$ cat src/rtl/cpu_muldiv.sv
// cpu_muldiv: iterative RV32M-style multiply/divide unit, XLEN-generic.
// Radix-2 shift-add multiply and restoring divide, one bit per cycle, with a
// single 2*XLEN product/remainder:quotient register shared by both operations.
module cpu_muldiv #(
  parameter int unsigned XLEN = 32
) (
  input  logic            clk,
  input  logic            rst,
  input  logic            start_valid,
  output logic            start_ready,
  input  logic [2:0]      op,
  input  logic [XLEN-1:0] src_a,
  input  logic [XLEN-1:0] src_b,
  output logic            result_valid,
  input  logic            result_ready,
  output logic [XLEN-1:0] result,
  output logic            busy
);

  localparam int unsigned CNT_W = $clog2(XLEN) + 1;
  localparam int unsigned PW    = 2 * XLEN;

  localparam logic [2:0] OP_MUL    = 3'b000;
  localparam logic [2:0] OP_MULH   = 3'b001;
  localparam logic [2:0] OP_MULHSU = 3'b010;
  localparam logic [2:0] OP_MULHU  = 3'b011;
  localparam logic [2:0] OP_DIV    = 3'b100;
  localparam logic [2:0] OP_DIVU   = 3'b101;
  localparam logic [2:0] OP_REM    = 3'b110;
  localparam logic [2:0] OP_REMU   = 3'b111;

  localparam logic [XLEN-1:0] MIN_NEG = {1'b1, {(XLEN-1){1'b0}}};

  typedef enum logic [1:0] {
    S_IDLE = 2'd0,
    S_CALC = 2'd1,
    S_DONE = 2'd2
  } state_e;

  state_e            state_q, state_d;
  logic [CNT_W-1:0]  cnt_q, cnt_d;
  logic [2:0]        op_q, op_d;
  logic              neg_q, neg_d;     // product / quotient sign
  logic              rneg_q, rneg_d;   // remainder sign (dividend sign)
  logic [XLEN-1:0]   opnd_q, opnd_d;   // multiplicand or divisor magnitude
  logic [PW-1:0]     prod_q, prod_d;   // product, or {remainder, quotient}
  logic [XLEN-1:0]   result_q, result_d;
  logic              start_ready_q, result_valid_q, busy_q;

  // Operand decode at the accept edge
  logic            accept;
  logic            is_div, a_signed, b_signed, sa, sb;
  logic [XLEN-1:0] mag_a, mag_b;
  logic            div_zero, div_ovf, fast;
  logic [XLEN-1:0] fast_res;

  always_comb begin
    accept   = start_valid && (state_q == S_IDLE);
    is_div   = op[2];
    a_signed = (op != OP_MULHU) && (op != OP_DIVU) && (op != OP_REMU);
    b_signed = (op == OP_MUL) || (op == OP_MULH) || (op == OP_DIV) || (op == OP_REM);
    sa       = a_signed && src_a[XLEN-1];
    sb       = b_signed && src_b[XLEN-1];
    mag_a    = sa ? (~src_a + XLEN'(1)) : src_a;
    mag_b    = sb ? (~src_b + XLEN'(1)) : src_b;
    div_zero = is_div && (src_b == '0);
    div_ovf  = ((op == OP_DIV) || (op == OP_REM)) && (src_a == MIN_NEG) && (src_b == '1);
    fast     = div_zero || div_ovf;
    // op[1] selects REM/REMU among the divide ops
    if (div_zero) begin
      fast_res = op[1] ? src_a : '1;
    end else begin
      fast_res = op[1] ? '0 : src_a;
    end
  end

  // One iteration step for each operation, plus the final sign fixup
  logic [XLEN:0]   mul_sum;
  logic [PW-1:0]   mul_next;
  logic [XLEN+1:0] div_diff;
  logic [PW-1:0]   div_next;
  logic [PW-1:0]   prod_s;
  logic [XLEN-1:0] quo_s, rem_s, fix_res;

  always_comb begin
    mul_sum  = {1'b0, prod_q[PW-1:XLEN]} + (prod_q[0] ? {1'b0, opnd_q} : '0);
    mul_next = {mul_sum, prod_q[XLEN-1:1]};
    div_diff = {1'b0, prod_q[PW-1:XLEN], prod_q[XLEN-1]} - {2'b00, opnd_q};
    div_next = div_diff[XLEN+1] ? {prod_q[PW-2:0], 1'b0}
                                : {div_diff[XLEN-1:0], prod_q[XLEN-2:0], 1'b1};
    prod_s   = neg_q  ? (~prod_q + PW'(1)) : prod_q;
    quo_s    = neg_q  ? (~prod_q[XLEN-1:0] + XLEN'(1)) : prod_q[XLEN-1:0];
    rem_s    = rneg_q ? (~prod_q[PW-1:XLEN] + XLEN'(1)) : prod_q[PW-1:XLEN];
    if (op_q[2]) begin
      fix_res = op_q[1] ? rem_s : quo_s;
    end else begin
      fix_res = (op_q == OP_MUL) ? prod_s[XLEN-1:0] : prod_s[PW-1:XLEN];
    end
  end

  // State register and registered handshake flags
  always_ff @(posedge clk) begin
    if (rst) begin
      state_q        <= S_IDLE;
      start_ready_q  <= 1'b1;
      result_valid_q <= 1'b0;
      busy_q         <= 1'b0;
    end else begin
      state_q        <= state_d;
      start_ready_q  <= (state_d == S_IDLE);
      result_valid_q <= (state_d == S_DONE);
      busy_q         <= (state_d != S_IDLE);
    end
  end

  // Next-state logic
  always_comb begin
    state_d = state_q;
    unique case (state_q)
      S_IDLE: if (accept) state_d = fast ? S_DONE : S_CALC;
      S_CALC: if (cnt_q == CNT_W'(XLEN)) state_d = S_DONE;
      S_DONE: if (result_ready) state_d = S_IDLE;
      default: state_d = S_IDLE;
    endcase
  end

  // Datapath next values: operand capture, iteration, fixup/result write
  always_comb begin
    cnt_d    = cnt_q;
    op_d     = op_q;
    neg_d    = neg_q;
    rneg_d   = rneg_q;
    opnd_d   = opnd_q;
    prod_d   = prod_q;
    result_d = result_q;
    unique case (state_q)
      S_IDLE: begin
        if (accept) begin
          cnt_d  = '0;
          op_d   = op;
          neg_d  = sa ^ sb;
          rneg_d = sa;
          if (is_div) begin
            opnd_d = mag_b;
            prod_d = {{XLEN{1'b0}}, mag_a};
          end else begin
            opnd_d = mag_a;
            prod_d = {{XLEN{1'b0}}, mag_b};
          end
          if (fast) result_d = fast_res;
        end
      end
      S_CALC: begin
        if (cnt_q != CNT_W'(XLEN)) begin
          prod_d = op_q[2] ? div_next : mul_next;
          cnt_d  = cnt_q + CNT_W'(1);
        end else begin
          result_d = fix_res;
        end
      end
      default: ;
    endcase
  end

  // Datapath registers
  always_ff @(posedge clk) begin
    if (rst) begin
      cnt_q    <= '0;
      op_q     <= '0;
      neg_q    <= 1'b0;
      rneg_q   <= 1'b0;
      opnd_q   <= '0;
      prod_q   <= '0;
      result_q <= '0;
    end else begin
      cnt_q    <= cnt_d;
      op_q     <= op_d;
      neg_q    <= neg_d;
      rneg_q   <= rneg_d;
      opnd_q   <= opnd_d;
      prod_q   <= prod_d;
      result_q <= result_d;
    end
  end

  assign start_ready  = start_ready_q;
  assign result_valid = result_valid_q;
  assign busy         = busy_q;
  assign result       = result_q;

endmodule

$ cat config.mk
export PLATFORM = ihp-sg13g2
export DESIGN_NAME = cpu_muldiv
export DESIGN_NICKNAME = d
export VERILOG_FILES = /design/src/rtl/cpu_muldiv.sv
export SDC_FILE = /design/constraint.sdc
export NUM_CORES = 1
export LEC_CHECK = 0
export BUFFER_PORTS_ARGS = -buffer_cell sg13g2_buf_2
export CAP_MARGIN = 10
export CORE_UTILIZATION = 63
export DETAILED_ROUTE_END_ITERATION = 6
export GPL_TIMING_DRIVEN = 1
export PLACE_DENSITY = 0.88
export SYNTH_ARGS = -nofsm -noshare
export SYNTH_HDL_FRONTEND = slang
export SYNTH_SLANG_ARGS = --single-unit
$ cat constraint.sdc
create_clock -name clk -period 3.3 [get_ports clk]
set_input_delay 0.495 -clock clk [delete_from_list [all_inputs] [get_ports clk]]
set_output_delay 0.495 -clock clk [all_outputs]
set_load 0.02 [all_outputs]
* Word level (Yosys, flattened, before mapping) *
Index checks and enable logic that the tools add are counted.

storage, ports and cells
  bits in latches = 0
  RAM bits = 0
  memories = 0
  register bits after elaboration = 144
  input port bits = 71
  word-level logic and storage cells = 96
  ROM bits = 0

cells by class
  reductions and logical operators = 23
  multiply operators = 0
  shifts and indexed selects = 0
  bitwise gates (word level) = 6
  muxes and demuxes = 31
  order comparisons = 0
  equality and inequality tests = 17
  add/sub/neg operators = 8
  div/mod/pow operators = 0

operator list
  cell                                                              count
  32-bit two-way mux                                                16
  64-bit two-way mux                                                5
  32-bit by 1-bit adder with 32-bit output (second input constant)  4
  32-bit NOT                                                        4
  64-bit case mux with 2 select lines                               1
  64-bit by 1-bit adder with 64-bit output (second input constant)  1
  32-bit == test (second input constant)                            2
  64-bit NOT                                                        1
  32-bit case mux with 2 select lines                               1
  33-bit by 32-bit subtractor with 34-bit output                    1
  32-bit by 32-bit adder with 33-bit output                         1
  32-bit logical NOT                                                1
  6-bit two-way mux                                                 2
  6-bit case mux with 2 select lines                                1
  1-bit logical AND                                                 8
  2-bit two-way mux                                                 4
  2-bit != test (second input constant)                             4
  6-bit by 1-bit adder with 6-bit output (second input constant)    1
  3-bit == test (second input constant)                             2
  6-bit == test (second input constant)                             1
  3-bit logical NOT                                                 2
  3-bit != test (second input constant)                             2
  6-bit != test (second input constant)                             1
  2-bit case mux with 3 select lines                                1
  11 further kinds                                                  18

* Logic depth before layout (Yosys ltp) *
Gate-level depths: netlist of run 1.

  depth after elaboration = 9
  depth in mapped cells = 20
  gate-level depth less buffers = 13

* Worst setup path after synthesis of run 1 *
Ideal clock, no wire load.

  path type = input to register
  start = input port src_b[0]
  end = register result_q[23], in the netlist result[23]
  data required time = 3.178 ns
  stages = 18
  setup slack = 0.686 ns
  buffers on the path = 6
  arrival time = 2.492 ns
  cells stage by stage = buf_8 or4_1 buf_4 nor4_2 nand4_1 buf_4 nor4_2 nand3b_1 nor3_2 and2_1 buf_8 buf_16 buf_16 a21o_2 o21ai_1 a221oi_1 a21oi_1 nor2_2

on the way
  cells in the longest elaborated chain, start to end = 6

RTL lines
  what                                 RTL line  RTL
  start: declaration                   13        input logic [XLEN-1:0] src_b,
  32-bit logical NOT                   66        div_zero = is_div && (src_b == '0);
  1-bit logical AND                    66
  32-bit two-way mux                   70        if (div_zero) begin
  32-bit two-way mux                   150       if (fast) result_d = fast_res;
  32-bit two-way mux                   138       if (accept) begin
  32-bit case mux with 2 select lines  136       unique case (state_q)
  end signal: assignment               182       result_q <= result_d;
  end: declaration                     47        logic [XLEN-1:0] result_q, result_d;

Parallel ways exist; a longest one is shown, timed or not. The select of a mux whose other input is x is not followed.
A chain may end at the register's enable or synchronous reset.

* Worst setup path in the final report of run 1 *
  start = register opnd_q[5]
  end = register prod_q[37]

on the way
  cells in the longest elaborated chain, start to end = 5

RTL lines
  what                                                                                         RTL line  RTL
  start: declaration                                                                           45        logic [XLEN-1:0] opnd_q, opnd_d;
  start signal: assignment                                                                     180       opnd_q <= opnd_d;
  33-bit by 32-bit subtractor with 34-bit output / 32-bit two-way mux (equally long branches)  88, 86
  64-bit two-way mux / 32-bit by 32-bit adder with 33-bit output (equally long branches)       89, 86
  64-bit two-way mux *                                                                         155       prod_d = op_q[2] ? div_next : mul_next;
  64-bit two-way mux *                                                                         154       if (cnt_q != CNT_W'(XLEN)) begin
  64-bit case mux with 2 select lines *                                                        136
  end signal: assignment                                                                       181       prod_q <= prod_d;
  end: declaration                                                                             46        logic [PW-1:0] prod_q, prod_d;

Every way passes the cells marked *; elsewhere a longest branch is shown, timed or not. The select of a mux whose other input is x is not followed.

==> results of run 1 <==
## cell type report
type,count,area share (%)
repair buffers,404,9.187
multi-input cells,2086,61.76
clock inverters,15,0.2379
flip-flops and latches,143,20.41
inverters,63,0.9991
clock buffers,49,4.382
tie cells,143,3.024
## metrics by stage
| step | instances | area (um2) |
|---|---|---|
| floorplan | 2827 | 32940 |
| global placement | 2839 | 32740 |
| detailed placement | 2839 | 32740 |
| CTS | 2903 | 34320 |
| global route | 2903 | 34320 |
| finish | 2903 | 34320 |
## state kept, by name, summed over array words and instances, names as in the netlist
name	cells
neg_q	1
prod_q	64
state_q	2
cnt_q	6
op_q	3
busy	1
rneg_q	1
start_ready	1
result	32
opnd_q	32
## cell families after synthesis
| kind of cell | share of synthesized area, % |
|---|---|
| simple gates | 29.97 |
| compound gates | 20.91 |
| buf+inv | 11.60 |
| xor+xnor | 11.74 |
| flops | 21.95 |
| mux | 3.809 |
| other cells | 0.02274 |
## placed cells by master (no fill, tap or decap), types with 4 or more instances in the layout
| cell | Yosys | routed |
|---|---|---|
| nand3b_1 | 14 | 14 |
| xor2_1 | 102 | 102 |
| or3_1 | 17 | 17 |
| and2_1 | 46 | 46 |
| a21oi_1 | 253 | 253 |
| nand4_1 | 37 | 37 |
| nor2b_1 | 82 | 82 |
| tiehi | 1 | 143 |
| buf_16 | 4 | 16 |
| or2_1 | 47 | 47 |
| nand2_1 | 259 | 259 |
| buf_1 | 308 | 291 |
| buf_2 | 57 | 110 |
| nor4_2 | 4 | 4 |
| nand2b_1 | 68 | 68 |
| and3_1 | 16 | 16 |
| a21oi_2 | 4 | 4 |
| xnor2_1 | 156 | 156 |
| o21ai_1 | 249 | 249 |
| nand3_1 | 49 | 49 |
| inv_1 | 63 | 78 |
| nor2_1 | 288 | 288 |
| a221oi_1 | 74 | 74 |
| nor4_1 | 27 | 27 |
| nor3_2 | 18 | 18 |
| nor3_1 | 86 | 86 |
| a22oi_1 | 51 | 51 |
| buf_8 | 10 | 33 |
| dfrbpq_1 | 143 | 143 |
| nor2_2 | 16 | 16 |
| a21o_1 | 33 | 33 |
| or4_1 | 17 | 17 |
| mux2_1 | 67 | 67 |
## routing by layer
metal	global-route usage, %	wire [um]
Metal5	0	270
Metal2	37.21	34820
Metal3	22.60	33930
Metal4	1.628	9567
## power by group
| part | internal, mW | switching [mW] |
|---|---|---|
| clock | 1.45 | 0.705 |
| sequential | 2.47 | 0.100 |
| combinational | 0.622 | 0.987 |
| total | 4.54 | 1.79 |
## worst max-delay path: cells and delay by family (launching register included)
family | cells | cell delay (ns)
buffers and inverters | 1 | 0.20
XOR/XNOR | 2 | 0.24
flip-flops | 1 | 0.24
AO/OA/AOI/OAI | 3 | 0.57
AND/OR/NAND/NOR | 8 | 1.59
## final timing paths
kind	from	to	slack (ns)	depth (start not counted)
setup / recovery	opnd_q[5]$_SDFFE_PP0P_	prod_q[37]$_SDFFE_PP0P_	0.34	14
hold reg to reg	result[30]$_SDFFE_PP0P_	result[30]$_SDFFE_PP0P_	0.30	2
setup reg to reg	opnd_q[5]$_SDFFE_PP0P_	prod_q[37]$_SDFFE_PP0P_	0.34	14
hold / removal	result[30]$_SDFFE_PP0P_	result[30]$_SDFFE_PP0P_	0.30	2
==> impl_metrics.py, run 1 <==
metrics = {
    "timing": {
        "fin_ws_ns": 0.3413,
        "finalSetupTns_ns": 0,
        "slew_headroom_pct": 75.44,
        "fin_crit_sh_pct": 89.66,
        "min_period_ns": 2.959,
        "skew_ns": 0.007559,
        "setup_viol": 0,
        "rsz0062_at_grt": "no",
        "hold_ws_ns": 0.3025,
        "drv_fanout": 1,
        "max_clock_freq_mhz": 338.0,
        "hold_viol": 0,
        "tightest_slew_ns": 0.6158,
        "slew_violations": 0,
    },
    "global_routing": {
        "grtUsageTotal_pct": 14.93,
        "grt_max_degree": 17,
        "gr-total-overflow": 0,
        "grt_pass1_wl_um": 121800,
        "antenna_found_initial": 0,
        "grt_pass1_vias": 18209,
    },
    "setup_path": {
        "cp_data_required_time_ns": 3.56,
        "cp-start-kind": "flip-flop",
        "arrival_ns": 3.21,
        "crit_top_cell": "nand4_1",
        "path_max_fanout": 8,
        "slowest_stage": "nor4_1",
        "cpPeakStageDelay_ns": 0.34,
        "endpoint_kind": "flip-flop",
        "crit_type": "reg -> reg",
        "path_cells": "xor2_1 -> nor4_1 -> nand3_1 -> a21o_1 -> nand4_1 -> nand4_1 -> nand4_1 -> nand3_1 -> a21o_1 -> buf_2 -> or3_1 -> xor2_1 -> o21ai_1 -> and2_1",
    },
    "synth": {
        "postSynthCellCount": 2685,
        "syn_area_um2": 31910,
        "ys_top_cells_by_area": "dfrbpq_1 (22%), a21oi_1 (7.2%), xnor2_1 (7.1%), o21ai_1 (7.1%), buf_1 (7.0%)",
        "synth.most_common_cell": "buf_1",
        "ys_top_cells_by_count": "buf_1 (308), nor2_1 (288), nand2_1 (259), a21oi_1 (253), o21ai_1 (249)",
        "ys_types": 38,
        "yosys.area.top_type_share_pct": 21.95,
        "ys_warn_count": 1,
        "yosysSeqAreaShare_pct": 21.95,
        "avgSynthCellArea_um2": 11.89,
        "yosys.area.top_type": "dfrbpq_1",
        "ys.flop_type": "dfrbpq_1",
        "ys_ff_latch": 143,
    },
    "die": {
        "dieHeight_um": 260.1,
        "fp-row-count": 59,
        "start_util_pct": 63.70,
        "io_pins": 106,
        "die_x_um": 260.1,
        "core_area_um2": 50100,
        "die_area_um2": 67640,
        "tap_cells": 0,
    },
    "placed_design": {
        "port_buffers": 105,
        "hpwlAfterDp_um": 63100,
        "dp_slack_ns": 0.3288,
        "globalplace.congestion": 0.5819,
    },
    "run": {
        "maxCapViolCount": 0,
    },
    "detailed_routing": {
        "wire_per_inst_um": 27.07,
        "first_iter_violations": 2108,
        "vias": 19770,
        "wl_um": 78590,
        "viasPerCell": 6.810,
        "ant_nets": 0,
        "firstDrtPassIters": 5,
        "drc": 0,
    },
    "clock_network": {
        "cts_hold_buf": 0,
        "clk_latency_ns": 0.38,
        "cts-root-to-sink-buffers": 3,
        "cts_tree": "built",
        "cts_resized": 0,
        "cts-root-buf": "buf_8",
        "cts_setup_buffers": 0,
        "clk_pin_slew_ns": 0.03,
        "cts.sinks": 143,
        "h-tree-depth": 5,
        "cts_buffers": 49,
    },
    "pwr": {
        "max-vdd-ir-drop_mv": 3.614,
        "p_per_area_nw_per_um2": 184.6,
        "p_leak_nw": 1197,
        "total_power_mw": 6.335,
    },
    "layout": {
        "seqCellArea_um2": 7005,
        "multi_input_area_um2": 21200,
        "area_growth_pct": 7.556,
        "nets": 2961,
        "fin_util_pct": 68.51,
        "diodes": 0,
        "fillers": 2402,
        "drive_gt1_share_pct": 7.131,
    },
    "status": {
        "violations": "fanout limit",
        "status": "finished with violations",
    },
    "min_path": {
        "hold_path_class": "reg -> reg",
    },
}
Power figures use the tool's default switching activity.
==> run 2, diff against run 1 <==
CORE_ASPECT_RATIO = 1.75   (was unset)
==> run 2 against run 1 <==
Compared with the run above: the run still ends with fanout limit unresolved; flip-flop and latch count unchanged; utilization up 1.7 points; first-iteration DRC count up 17%; count of clock-buffer cells in the layout unchanged; routed wire length up 5.3%; global-route usage up 0.97 points; clock power up 38%; maximum frequency up 1.5%; non-clock buffer count up 1; sequential power about the same; clock skew up 0.0038 ns; via count up 4.5%; critical endpoint is now result[28]$_SDFFE_PP0P_; largest power group is now the clock network.
==> impl_metrics.py, run 2 (synthesis gave the netlist of run 1 again) <==
metrics = {
    "placed_design": {
        "placed_cell_area_um2": 32780,
        "hpwlAfterDp_um": 63740,
        "globalplace.congestion": 0.5500,
        "port_buffers": 105,
    },
    "status": {
        "violations": "fanout limit",
        "status": "finished with violations",
    },
    "detailed_routing": {
        "vias": 20651,
        "drc": 0,
        "first_iter_violations": 2473,
        "firstDrtPassIters": 6,
        "ant_nets": 0,
        "wire_per_inst_um": 28.50,
        "viasPerCell": 7.111,
        "wl_um": 82760,
    },
    "die": {
        "start_util_pct": 63.88,
        "fp-row-count": 78,
        "io_pins": 106,
        "tap_cells": 0,
        "die_x_um": 205.1,
        "die_area_um2": 68260,
        "core_area_um2": 49960,
        "dieHeight_um": 332.7,
    },
    "clock_network": {
        "h-tree-depth": 5,
        "clk_pin_slew_ns": 0.02,
        "clk_latency_ns": 0.30,
        "cts_setup_buffers": 0,
        "cts_buffers": 49,
        "cts_hold_buf": 0,
        "cts-root-to-sink-buffers": 3,
        "cts.sinks": 143,
        "cts-root-buf": "buf_16",
        "cts_resized": 0,
        "cts_tree": "built",
    },
    "layout": {
        "regMostFlops": "prod_q",
        "final_cell_mix": "nor2_1 (288), buf_1 (288), nand2_1 (259)",
        "diodes": 0,
        "design_area_um2": 35090,
        "nets": 2962,
        "drive_gt1_share_pct": 7.266,
        "area_growth_pct": 9.944,
        "largest_reg_flops": 64,
    },
    "setup_path": {
        "timing.critical_path.from": "src_b[0]",
        "path_max_fanout": 8,
        "cp-start-kind": "input port",
        "endpoint_kind": "flip-flop",
        "arrival_ns": 3.09,
        "timing.rr.start": "prod_q[33]$_SDFFE_PP0P_",
        "crit_type": "in -> reg",
        "cp_data_required_time_ns": 3.48,
    },
    "timing": {
        "skew_ns": 0.01135,
        "min_period_ns": 2.916,
        "slew_headroom_pct": 67.85,
        "slew_violations": 0,
        "max_clock_freq_mhz": 342.9,
        "tightest_slew_ns": 0.8062,
        "finalSetupTns_ns": 0,
        "drv_fanout": 1,
        "fin_crit_sh_pct": 88.37,
        "setup_viol": 0,
        "rsz0062_at_grt": "no",
        "hold_viol": 0,
    },
    "run": {
        "maxCapViolCount": 0,
    },
    "global_routing": {
        "grt_pass1_wl_um": 127200,
        "grt_pass1_vias": 18341,
        "gr-total-overflow": 0,
        "grt_max_degree": 17,
        "antenna_found_initial": 0,
        "grtUsageTotal_pct": 15.91,
    },
    "pwr": {
        "power_frac_comb_pct": 22.7,
        "max-vdd-ir-drop_mv": 11.41,
        "p_sw_share_pct": 26.66,
        "power.share.clock_pct": 41.4,
        "p_int_mw": 5.268,
        "p_leak_nw": 1176,
        "pwr-share-seq_pct": 35.9,
        "p_sw_mw": 1.916,
        "total_power_mw": 7.185,
        "p_per_area_nw_per_um2": 204.8,
    },
    "min_path": {
        "min_from": "result[10]$_SDFFE_PP0P_",
        "hold_path_class": "reg -> reg",
    },
}
-- run 2: cell count changes in the layout (fill, tap and decap cells not counted), sizes merged --
cell	before	now
buf	453	454
-- run 2: cell type report --
| class | count | area [um2] |
|---|---|---|
| clock inverter | 15 | 81.65 |
| clock buffer | 49 | 2223 |
| fill | 2271 | 14870 |
| tie | 143 | 1038 |
| inverter | 63 | 342.9 |
| timing repair buffer | 405 | 3197 |
| multi-input combinational | 2086 | 21200 |
| sequential | 143 | 7005 |
-- run 2: stage by stage --
step | cells | util, % | hold WS [ns] | setup slack, ns
after floorplan | 2827 | - | 0.2909 | 0.6864
after detailed placement | 2840 | 65.62 | 0.2974 | 0.2652
final | 2904 | 70.23 | 0.3002 | 0.3837
after CTS | 2904 | 70.23 | 0.3024 | 0.4360
after global placement | 2839 | 65.61 | 0.2882 | 0.4174
after global routing | 2904 | 70.23 | 0.3173 | 0.1900
-- run 2: critical path, stage by stage --
cell and delay, ns:
buf_2 0.09, or4_1 0.26, nor4_2 0.23, nand4_1 0.33, nor4_2 0.20, nand3b_1 0.19
nor3_2 0.14, and2_1 0.18, buf_1 0.16, buf_1 0.21, a21oi_2 0.10, nor3_1 0.16
a21oi_1 0.08, o21ai_1 0.13, and2_1 0.11
-- run 2: per-layer routing --
layer   wire [um]  track usage [%]
Metal5         89                0
Metal4      15380            4.209
Metal3      29190            19.01
Metal2      38100            43.38
-- run 2: power groups by stage --
stage	clock [mW]	combinational, mW	sequential, mW
2_1_floorplan	0	1.28	2.50
3_3_place_gp	0	1.50	2.58
3_5_place_dp	0	1.55	2.59
4_1_cts	2.97	1.59	2.58
5_1_grt	3.05	1.77	2.59
6_report	2.97	1.63	2.58
-- run 2: worst paths after layout --
kind              slack (ns)  cells past startpoint                 endpoint
setup / recovery        0.38                     15  result[28]$_SDFFE_PP0P_
hold / removal          0.30                      2  result[10]$_SDFFE_PP0P_
setup reg to reg        0.39                     14  prod_q[61]$_SDFFE_PP0P_
hold reg to reg         0.30                      2  result[10]$_SDFFE_PP0P_
